==> config.mk <==
export PLATFORM = ihp-sg13g2
export DESIGN_NAME = key_debounce_flat
export DESIGN_NICKNAME = d
export VERILOG_FILES = /design/src/rtl/key_debounce_if.sv /design/src/rtl/key_debounce.sv /design/src/flat_wrapper.sv
export SDC_FILE = /design/constraint.sdc
export NUM_CORES = 1
export LEC_CHECK = 0
export ABC_AREA = 1
export BUFFER_PORTS_ARGS = -buffer_cell sg13g2_buf_1
export CAP_MARGIN = 15
export CORE_ASPECT_RATIO = 1.1
export CORE_MARGIN = 35
export CORE_UTILIZATION = 45
export DETAILED_ROUTE_END_ITERATION = 10
export SKIP_CTS_REPAIR_TIMING = 1
export SYNTH_ARGS = -nofsm -noshare
export SYNTH_HDL_FRONTEND = slang
export SYNTH_SLANG_ARGS = --single-unit
==> constraint.sdc <==
create_clock -name CLK -period 3.45 [get_ports CLK]
set_clock_uncertainty 0.05 [all_clocks]
set_input_delay 0.69 -clock CLK [delete_from_list [all_inputs] [get_ports CLK]]
set_output_delay 0.69 -clock CLK [all_outputs]
set_load 0.01 [all_outputs]
==> src/rtl/key_debounce_if.sv <==
`default_nettype none
// ============================================================================
// Module   : key_debounce_if
// Brief    : Raw key pads in, debounced level and event strobes out.
// Revision : 1.0
// ============================================================================
interface key_debounce_if #(
  parameter int NUM_KEYS = 4
);
  logic [NUM_KEYS-1:0] KEY;
  logic [NUM_KEYS-1:0] key_level;
  logic [NUM_KEYS-1:0] key_press;
  logic [NUM_KEYS-1:0] key_release;
  logic [NUM_KEYS-1:0] key_repeat;

  modport master (
    output KEY,
    input  key_level,
    input  key_press,
    input  key_release,
    input  key_repeat
  );

  modport slave (
    input  KEY,
    output key_level,
    output key_press,
    output key_release,
    output key_repeat
  );
endinterface
`default_nettype wire

==> src/rtl/key_debounce.sv <==
`default_nettype none
// ============================================================================
// Module   : key_debounce
// Brief    : Per-key synchroniser, tick-based debounce FSM and auto-repeat.
// Revision : 1.0
// ============================================================================
module key_debounce #(
  parameter int NUM_KEYS       = 4,
  parameter int TICK_CYCLES    = 48000,
  parameter int DEBOUNCE_TICKS = 20,
  parameter int HOLD_TICKS     = 500,
  parameter int REPEAT_TICKS   = 100
) (
  input  logic              CLK,
  input  logic              RST_N,
  key_debounce_if.slave     bus
);

  localparam int              c_tick_w    = (TICK_CYCLES > 1) ? $clog2(TICK_CYCLES) : 1;
  localparam logic [c_tick_w-1:0] c_tick_last = c_tick_w'(TICK_CYCLES - 1);
  localparam logic [15:0]     c_db_last   = 16'(DEBOUNCE_TICKS - 1);
  localparam logic [15:0]     c_hold_last = 16'(HOLD_TICKS - 1);
  localparam logic [15:0]     c_rep_last  = 16'(REPEAT_TICKS - 1);

  typedef enum logic [1:0] {
    IDLE         = 2'd0,
    PRESS_WAIT   = 2'd1,
    PRESSED      = 2'd2,
    RELEASE_WAIT = 2'd3
  } state_t;

  logic [NUM_KEYS-1:0] r_sync1;
  logic [NUM_KEYS-1:0] r_sync2;
  logic [c_tick_w-1:0] r_tick_cnt;
  logic                w_tick;

  // Pads are active-low; the synchroniser stores the pressed sense (1 = pressed).
  always_ff @(posedge CLK or negedge RST_N) begin
    if (!RST_N) begin
      r_sync1 <= '0;
      r_sync2 <= '0;
    end else begin
      r_sync1 <= ~bus.KEY;
      r_sync2 <= r_sync1;
    end
  end

  assign w_tick = (r_tick_cnt == c_tick_last);

  always_ff @(posedge CLK or negedge RST_N) begin
    if (!RST_N) begin
      r_tick_cnt <= '0;
    end else if (w_tick) begin
      r_tick_cnt <= '0;
    end else begin
      r_tick_cnt <= r_tick_cnt + 1'b1;
    end
  end

  for (genvar k = 0; k < NUM_KEYS; k++) begin : g_key
    state_t      r_state;
    state_t      w_state_nx;
    logic [15:0] r_cnt;
    logic [15:0] w_cnt_nx;
    logic [15:0] w_limit;
    logic        r_rep_phase;
    logic        w_rep_phase_nx;
    logic        r_level;
    logic        w_level_nx;
    logic        r_press;
    logic        w_press_nx;
    logic        r_release;
    logic        w_release_nx;
    logic        r_repeat;
    logic        w_repeat_nx;
    logic        w_key_s;

    assign w_key_s = r_sync2[k];
    assign w_limit = r_rep_phase ? c_rep_last : c_hold_last;

    always_ff @(posedge CLK or negedge RST_N) begin
      if (!RST_N) begin
        r_state     <= IDLE;
        r_cnt       <= '0;
        r_rep_phase <= 1'b0;
        r_level     <= 1'b0;
        r_press     <= 1'b0;
        r_release   <= 1'b0;
        r_repeat    <= 1'b0;
      end else begin
        r_state     <= w_state_nx;
        r_cnt       <= w_cnt_nx;
        r_rep_phase <= w_rep_phase_nx;
        r_level     <= w_level_nx;
        r_press     <= w_press_nx;
        r_release   <= w_release_nx;
        r_repeat    <= w_repeat_nx;
      end
    end

    // A key_s change always takes priority over a coincident tick.
    always_comb begin
      w_state_nx     = r_state;
      w_cnt_nx       = r_cnt;
      w_rep_phase_nx = r_rep_phase;
      w_level_nx     = r_level;
      w_press_nx     = 1'b0;
      w_release_nx   = 1'b0;
      w_repeat_nx    = 1'b0;
      case (r_state)
        IDLE: begin
          if (w_key_s) begin
            w_state_nx = PRESS_WAIT;
            w_cnt_nx   = '0;
          end
        end
        PRESS_WAIT: begin
          if (!w_key_s) begin
            w_state_nx = IDLE;
          end else if (w_tick) begin
            if (r_cnt == c_db_last) begin
              w_state_nx     = PRESSED;
              w_level_nx     = 1'b1;
              w_press_nx     = 1'b1;
              w_cnt_nx       = '0;
              w_rep_phase_nx = 1'b0;
            end else begin
              w_cnt_nx = r_cnt + 16'd1;
            end
          end
        end
        PRESSED: begin
          if (!w_key_s) begin
            w_state_nx = RELEASE_WAIT;
            w_cnt_nx   = '0;
          end else if (w_tick) begin
            if (r_cnt == w_limit) begin
              w_repeat_nx    = 1'b1;
              w_cnt_nx       = '0;
              w_rep_phase_nx = 1'b1;
            end else begin
              w_cnt_nx = r_cnt + 16'd1;
            end
          end
        end
        RELEASE_WAIT: begin
          if (w_key_s) begin
            w_state_nx = PRESSED;
            w_cnt_nx   = '0;
          end else if (w_tick) begin
            if (r_cnt == c_db_last) begin
              w_state_nx   = IDLE;
              w_level_nx   = 1'b0;
              w_release_nx = 1'b1;
              w_cnt_nx     = '0;
            end else begin
              w_cnt_nx = r_cnt + 16'd1;
            end
          end
        end
        default: begin
          w_state_nx = IDLE;
        end
      endcase
    end

    assign bus.key_level[k]   = r_level;
    assign bus.key_press[k]   = r_press;
    assign bus.key_release[k] = r_release;
    assign bus.key_repeat[k]  = r_repeat;
  end

endmodule
`default_nettype wire
==> src/flat_wrapper.sv <==
// flat-port wrapper written by rule: the top's interface ports become plain ports
module key_debounce_flat 
#(
  parameter int NUM_KEYS       = 4,
  parameter int TICK_CYCLES    = 48000,
  parameter int DEBOUNCE_TICKS = 20,
  parameter int HOLD_TICKS     = 500,
  parameter int REPEAT_TICKS   = 100
)
  (CLK, RST_N, bus_KEY, bus_key_level, bus_key_press, bus_key_release, bus_key_repeat);
  key_debounce_if #(.NUM_KEYS(NUM_KEYS)) bus_i ();
  input  logic CLK;
  input  logic RST_N;
  input wire logic [$bits(bus_i.KEY)-1:0] bus_KEY;
  output wire logic [$bits(bus_i.key_level)-1:0] bus_key_level;
  output wire logic [$bits(bus_i.key_press)-1:0] bus_key_press;
  output wire logic [$bits(bus_i.key_release)-1:0] bus_key_release;
  output wire logic [$bits(bus_i.key_repeat)-1:0] bus_key_repeat;
  assign bus_i.KEY = bus_KEY;
  assign bus_key_level = bus_i.key_level;
  assign bus_key_press = bus_i.key_press;
  assign bus_key_release = bus_i.key_release;
  assign bus_key_repeat = bus_i.key_repeat;
  key_debounce #(.NUM_KEYS(NUM_KEYS), .TICK_CYCLES(TICK_CYCLES), .DEBOUNCE_TICKS(DEBOUNCE_TICKS), .HOLD_TICKS(HOLD_TICKS), .REPEAT_TICKS(REPEAT_TICKS)) u_core (.CLK(CLK), .RST_N(RST_N), .bus(bus_i));
endmodule
# Word-level counts from Yosys, hierarchy flattened
# Index checks and enable logic that the tools add are counted.
dict set report word_totals {
  register_bits 116
  input_bits 6
  output_inout_bits 16
  word_cells 315
}
dict set report classes {
  n_addsub 5
  n_eq_ne 85
  mux 165
  n_bitwise 1
  reduce_logical 28
}
# op count
set op_table {}
lappend op_table {{2-to-1 mux 16 bit} 33}
lappend op_table {{one-hot mux 16 bit (4 select lines)} 4}
lappend op_table {{adder 16 x 1 -> 16 bit (second input constant)} 5}
lappend op_table {{2-to-1 mux 1 bit} 80}
lappend op_table {{inequality test 2 x 1 -> 1 bit (second input constant)} 36}
lappend op_table {{== test 16 bit} 4}
lappend op_table {{== test 16 x 5 -> 1 bit (second input constant)} 4}
lappend op_table {{2-to-1 mux 2 bit} 32}
lappend op_table {{AND reduction 7 bit} 8}
lappend op_table {{2-to-1 mux 9 bit} 4}
lappend op_table {{inequality test 3 bit (second input constant)} 12}
lappend op_table {{one-hot mux 2 bit (4 select lines)} 4}
lappend op_table {{inequality test 3 x 1 -> 1 bit (second input constant)} 8}
lappend op_table {{AND reduction 6 bit} 4}
lappend op_table {{== test 16 bit (second input constant)} 1}
lappend op_table {{== test 2 bit (second input constant)} 8}
lappend op_table {{inequality test 2 bit (second input constant)} 8}
lappend op_table {{one-hot mux 1 bit (2 select lines)} 8}
lappend op_table {{nonzero test 2 bit} 8}
lappend op_table {{AND reduction 3 bit} 4}
lappend op_table {{== test 2 x 1 -> 1 bit (second input constant)} 4}
lappend op_table {{zero test 2 bit} 4}
lappend op_table {{NOT 4 bit} 1}

# Longest topological paths before layout
# Gate-level depths: netlist of the first run.
dict set report logic_depth {
  depth_word 6
  mapped_depth 13
  mapped_depth_nobuf 12
}

# Worst setup path before layout of the first run
# OpenSTA, ideal clock, no wires.
dict set report synth_timing {
  path_kind {flip-flop to flip-flop}
  startpoint {register u_core.r_tick_cnt[0]}
  endpoint {register u_core.g_key[3].r_cnt[15]}
  setup_ns 0.118
  arrival_time_ns 1.338
  required_ns 3.282
  path_slack_ns 1.944
  path_stages_with_launch 14
  n_path_buf 2
  period_less_slack_ns 1.506
  cell_sequence {dfrbpq_1 nand3_1 nor2b_2 nand3_1 nor2b_2 nand2_2 buf_8 a21oi_2 buf_8 nand2_2 inv_4 nand2_2 a21oi_2 nor2_1}
}
dict set report synth_via {
  elab_chain_len 4
  elab_cells_between_ends 7
}
# item line_no
set synth_rtl {}
lappend synth_rtl {{start, declared} key_debounce.sv:34} ;# logic [c_tick_w-1:0] r_tick_cnt;
lappend synth_rtl {{start signal, assigned} key_debounce.sv:56} ;# r_tick_cnt <= r_tick_cnt + 1'b1;
lappend synth_rtl {{== test 16 bit (*)} key_debounce.sv:48} ;# assign w_tick = (r_tick_cnt == c_tick_last);
lappend synth_rtl {{2-to-1 mux 16 bit} n/a}
lappend synth_rtl {{2-to-1 mux 16 bit (on tied branches)} n/a}
lappend synth_rtl {{one-hot mux 16 bit (4 select lines)} n/a}
lappend synth_rtl {{end signal, assigned} key_debounce.sv:92} ;# r_cnt <= w_cnt_nx;
lappend synth_rtl {{end, declared} key_debounce.sv:63} ;# logic [15:0] r_cnt;
# Every way passes the cells marked *; elsewhere a longest branch is shown, timed or not. The select of a mux whose other input is x is not followed.
# A chain may end at the register's enable or synchronous reset.

# Worst setup path after layout of the first run
dict set report layout_timing {
  startpoint {register u_core.r_tick_cnt[0]}
  endpoint {register u_core.g_key[2].r_cnt[3]}
}
dict set report layout_via {
  elab_chain_len 4
  elab_cells_between_ends 7
}
# item line_no
set layout_rtl {}
lappend layout_rtl {{== test 16 bit (*)} key_debounce.sv:48}
lappend layout_rtl {{2-to-1 mux 16 bit} n/a}
lappend layout_rtl {{2-to-1 mux 16 bit (on tied branches)} n/a}
lappend layout_rtl {{one-hot mux 16 bit (4 select lines)} n/a}
lappend layout_rtl {{end signal, assigned} key_debounce.sv:92}
lappend layout_rtl {{end, declared} key_debounce.sv:63}
# Marked as above.

==> results.yml, run 1 <==
timing:
  tns_ns: 0
  drv_fanout: 1
  slew_viol_final: 0
  fin_crit_ns: 2.07
  fmax_mhz: 484
  worst_pin_slew_ns: 0.480
  hold_viol_final: 0
  maxSlewHeadroom_pct: 80.8
  rsz0062_at_grt: "no"
  fin_crit_sh_pct: 59.9
  setup_viol: 0
grt:
  busiest_layer: "Metal2"
  overflow: 0
  grt_pass1_wl_mm: 31.6
  use_metal3_pct: 7.79
  grt_pass1_vias: 5316
  antenna_found_initial: 0
  grt.metal2_usage_pct: 12.8
  track_usage_pct: 5.03
  grt_use_metal4_pct: 0.0666
  grt_max_degree: 17
routing:
  remaining_drc_errors: 0
  drtIter0Drc: 282
  antenna_left: 0
  wl_mm: 19.2
  avgViaCountPerCell: 6.27
  firstDrtPassIters: 4
  wl_metal4_microns: 676
  wl_per_cell_microns: 22.2
  dr_wl_metal3_mm: 8.27
  vias: 5432
  wl_metal2_mm: 10.3
cts:
  cts-htree-levels: 5
  cts_tree: "done"
  cts.path.max_buffers: 3
  clock-sinks: 116
  ctsRootBufferMaster: "buf_8"
  clk_latency_ns: 0.37
  clk_pin_slew_ns: 0.02
  cts_buffers: 49
worst_setup_path:
  cp_top_family: "simple AND/OR/NAND/NOR gates"
  cp_max_fo: 8
  r2r_slack_ns: 1.38
  cp-start-kind: "flop"
  crit_start: "u_core.r_tick_cnt[0]"
  worstSetupEndpoint: "u_core.g_key[2].r_cnt[3]"
  end_kind: "flop"
  r2r-end: "u_core.g_key[2].r_cnt[3]"
  crit_buf_inv: 2
  required_ns: 3.65
  crit_chain: "nand3_1 > nor2b_2 > nand3_1 > nor2b_2 > nand2b_1 > a21oi_1 > buf_1 > inv_2 > a21oi_1 > nor2b_1"
  crit_slowest_cell: "nand2b_1"
  r2r_cells: 10
  path_depth: 10
  slowest_delay_ns: 0.32
  arrival_ns: 2.27
  critPathKind: "reg -> reg"
  r2r_start: "u_core.r_tick_cnt[0]"
cells_and_area:
  stdcell_area_sq_um: 13000
  drive_above_1_share_pct: 10.5
  area_growth_pct: 14.6
  layout.nets: 863
  n_antenna_cell: 0
yosys:
  synth_most_common_cell: "nand2_1"
  syn_nets: 791
  ys_warn_count: 1
  ys_top_cells_by_count: "nand2_1 (125), dfrbpq_1 (116), inv_1 (115), nor2_1 (78), o21ai_1 (66)"
  syn_inst: 785
  yosysTopAreaCell: "dfrbpq_1"
  synthFlopType: "dfrbpq_1"
  yosys-top-cells-area: "dfrbpq_1 (50%), nand2_1 (8.0%), inv_1 (5.5%), o21ai_1 (5.3%), nor2_1 (5.0%)"
  synth_top_area_share_pct: 50.1
  synth.distinct_cells: 33
  ys_ff_latch: 116
  synth_seq_area_share_pct: 50.1
  avgSynthCellArea_sq_um: 14.5
  syn-cell-area_sq_um: 11400
power:
  p_per_area_nw_per_um2: 301
  ir_drop_mv: 7.32
  p_leak_uw: 0.804
floorplan:
  fp.dieW_microns: 221
  core_area_sq_um: 24600
  tap_cells: 0
  dieArea_sq_um: 52400
  rows: 43
  pin_count: 22
  start_util_pct: 46.2
  fp.dieH_microns: 237
placed_design:
  globalplace.congestion: 0.492
  place_area_sq_um: 11400
  port_buffers: 21
  dpl.hpwl_mm: 14.4
hold_path:
  hold_path.class: "reg -> reg"
run_status:
  violations: "fanout limit"
  status: "finished with violations"
flow_run:
  maxCapViolCount: 0
worst min-delay path by stage:
stage,startpoint,to,slack (ns),depth (start not counted)
floorplan,u_core.r_sync1[0],u_core.r_sync2[0],0.13,0
global placement,u_core.r_sync1[1],u_core.r_sync2[1],0.13,0
detailed placement,u_core.r_sync1[2],u_core.r_sync2[2],0.14,0
CTS,u_core.r_sync1[1],u_core.r_sync2[1],0.15,0
global route,u_core.r_sync1[1],u_core.r_sync2[1],0.15,0
finish,u_core.r_sync1[1],u_core.r_sync2[1],0.14,0
registers in the layout (all words and copies together) (netlist names):
name and flops:
u_core.g_key.r_repeat 4, u_core.g_key.r_press 4, u_core.g_key.r_cnt 64, u_core.r_sync2 4
u_core.g_key.r_rep_phase 4, u_core.r_sync1 4, u_core.r_tick_cnt 16, u_core.g_key.r_level 4
u_core.g_key.r_state 8, u_core.g_key.r_release 4
routing by layer:
metal,vias up,part of all wire (%)
Metal4,0,3.5
Metal3,150,43
Metal5,-,0
Metal1,2816,-
Metal2,2466,53
cells in the final DEF, fill, tap and decap left out, drive strengths merged:
cell type,synthesis,final
dfrbpq,116,116
a21o,5,5
a21oi,43,43
nand4,16,16
nand2,140,140
nand2b,17,17
nand3,40,40
xnor2,14,14
a22oi,17,17
inv,122,134
nand3b,4,4
buf,23,93
a221oi,2,2
nor3,33,33
nor2,84,84
and2,5,5
and3,4,4
o21ai,66,66
nor4,15,15
nor2b,16,16
xor2,3,3
area by class of cell:
type	count	area [sq um]
repair buffers	44	319
inverters	122	695
multi-input cells	524	4740
flip-flops and latches	116	5680
fillers	1355	11600
clock inverters	12	65.3
clock buffers	49	1500
worst register-to-register path, stage by stage (launching register included):
cell and delay [ns]:
dfrbpq_1 0.21, nand3_1 0.18, nor2b_2 0.11, nand3_1 0.17, nor2b_2 0.15, nand2b_1 0.32, a21oi_1 0.33, buf_1 0.20
inv_2 0.10, a21oi_1 0.10, nor2b_1 0.04
kinds of logic after synthesis:
kind of cell,synth area share (%)
simple gates,28.3
buf+inv,8.15
compound gates,11.3
flops,50.1
xor+xnor,2.17
through the flow:
step / setup WS, ns / power [uW] / std cells / util [%] / hold slack (ns)
global placement: 1.46 / 2010 / 806 / 46.6 / 0.135
global route: 1.15 / 4040 / 867 / 52.9 / 0.152
finish: 1.38 / 3920 / 867 / 52.9 / 0.144
detailed placement: 1.36 / 2020 / 806 / 46.6 / 0.137
floorplan: 1.94 / 1960 / 785 / - / 0.134
CTS: 1.35 / 3940 / 867 / 52.9 / 0.145
power breakdown:
group	total, uW	internal, uW	switching [uW]
clock network	1920	1380	533
logic	158	36.6	122
registers	1850	1840	12.0
total	3920	3250	667
Note: power is estimated with default switching activity, not from simulation.
==> inputs of run 2 (changes only) <==
clock period = 2.01 ns   (was 3.45 ns; I/O delays follow)
==> results.yml, run 2 (synthesis gave the netlist of run 1 again) <==
run_status:
  status: "finished with violations"
  violations: "fanout limit"
cells_and_area:
  final_cell_mix: "inv_1 (127), nand2_1 (125), dfrbpq_1 (116)"
  layout.nets: 877
  largest_reg_flops: 64
  reg_top3: "u_core.g_key.r_cnt: 64 flops, u_core.r_tick_cnt: 16 flops, u_core.g_key.r_state: 8 flops"
  final_common_cell: "inv_1"
  n_antenna_cell: 0
  drive_above_1_share_pct: 10.8
  final_cells: 881
  regMostFlops: "u_core.g_key.r_cnt"
  area_growth_pct: 15.6
timing:
  slew_viol_final: 0
  setup_viol: 0
  fmax_mhz: 550
  maxSlewHeadroom_pct: 87.5
  whs_ns: 0.0858
  tns_ns: 0
  rsz0062_at_grt: "no"
  hold_viol_final: 0
  drv_fanout: 1
  fin_crit_ns: 1.82
  fin_crit_sh_pct: 90.5
  worst_pin_slew_ns: 0.315
cts:
  cts-htree-levels: 5
  clk_latency_ns: 0.38
  cts_tree: "done"
  cts.path.max_buffers: 3
  cts_buffers: 49
  clk_pin_slew_ns: 0.02
  clock-sinks: 116
  ctsRootBufferMaster: "buf_8"
floorplan:
  fp.dieH_microns: 237
  start_util_pct: 46.2
  tap_cells: 0
  fp.dieW_microns: 221
  core_area_sq_um: 24600
  dieArea_sq_um: 52400
  pin_count: 22
  rows: 43
worst_setup_path:
  cp-start-kind: "flop"
  crit_buf_inv: 0
  required_ns: 2.21
  cp_top_family: "simple AND/OR/NAND/NOR gates"
  crit_start: "u_core.g_key[2].r_cnt[0]"
  end_kind: "flop"
  cp_max_fo: 5
  r2r_start: "u_core.g_key[2].r_cnt[0]"
  slowest_delay_ns: 0.25
  arrival_ns: 2.02
  crit_chain: "nand2_2 > nor3_2 > nand3_1 > nor3_2 > nand4_1 > nor2_1 > nand2_1 > nand2_1 > nand3_1 > nand2_1"
  path_common_cell: "nand2_1"
  crit_slowest_cell: "nand3_1"
  critPathKind: "reg -> reg"
grt:
  antenna_found_initial: 0
  grt_pass1_wl_mm: 31.6
  grt_pass1_vias: 5372
  track_usage_pct: 5.02
  grt_max_degree: 17
  overflow: 0
power:
  ir_drop_mv: 8.94
  power_uw: 6730
  p_per_area_nw_per_um2: 513
  p_leak_uw: 0.788
routing:
  vias: 5418
  wl_mm: 19.2
  firstDrtPassIters: 5
  remaining_drc_errors: 0
  drtIter0Drc: 237
  avgViaCountPerCell: 6.15
  antenna_left: 0
  wl_per_cell_microns: 21.8
hold_path:
  hold_path.class: "in -> reg"
  hold_path_startpoint: "bus_KEY[1]"
placed_design:
  placed_cells: 819
  port_buffers: 21
  globalplace.congestion: 0.493
  dpl.hpwl_mm: 14.5
flow_run:
  maxCapViolCount: 0
-- run 2: area by class of cell --
| class | count | area, sq um |
|---|---|---|
| Sequential cell | 116 | 5680 |
| Multi-Input combinational cell | 524 | 4740 |
| Clock buffer | 49 | 1500 |
| Timing Repair Buffer | 58 | 434 |
| Inverter | 122 | 695 |
| Fill cell | 1390 | 11500 |
| Clock inverter | 12 | 65.3 |
-- run 2: path summary, 6_finish.rpt --
check / endpoint / depth (start not counted) / slack (ns)
worst min register to register: u_core.r_sync2[2] / 0 / 0.14
worst min-delay path: u_core.r_sync1[1] / 2 / 0.09
max in group asynchronous: u_core.g_key[3].r_cnt[7] / 3 / 1.09
min in group asynchronous: u_core.g_key[0].r_repeat / 2 / 0.45
worst max register to register: u_core.g_key[2].r_cnt[15] / 10 / 0.19
worst max-delay path: u_core.g_key[2].r_cnt[15] / 10 / 0.19
-- run 2: metrics by stage --
stage	worst slack [ns]	area (sq um)	util, %
after floorplan	0.504	11400	-
after global routing	0.0126	13100	53.4
after detailed placement	0.183	11500	46.9
after global placement	0.252	11500	46.9
after CTS	0.162	13100	53.3
final	0.191	13100	53.4
-- run 2: power breakdown --
part           total (uW)  internal [uW]  switching [uW]
combinational         285           67.1             218
sequential           3170           3150            20.4
clock                3270           2370             902
total                6730           5590            1140
-- run 2: layer usage --
metal   vias up  wire length [microns]  track usage [%]
Metal2     2434                  10200             12.3
Metal3      140                   8300             8.12
Metal5        -                      0                0
Metal4        0                    745           0.0666
Metal1     2844                      -                -
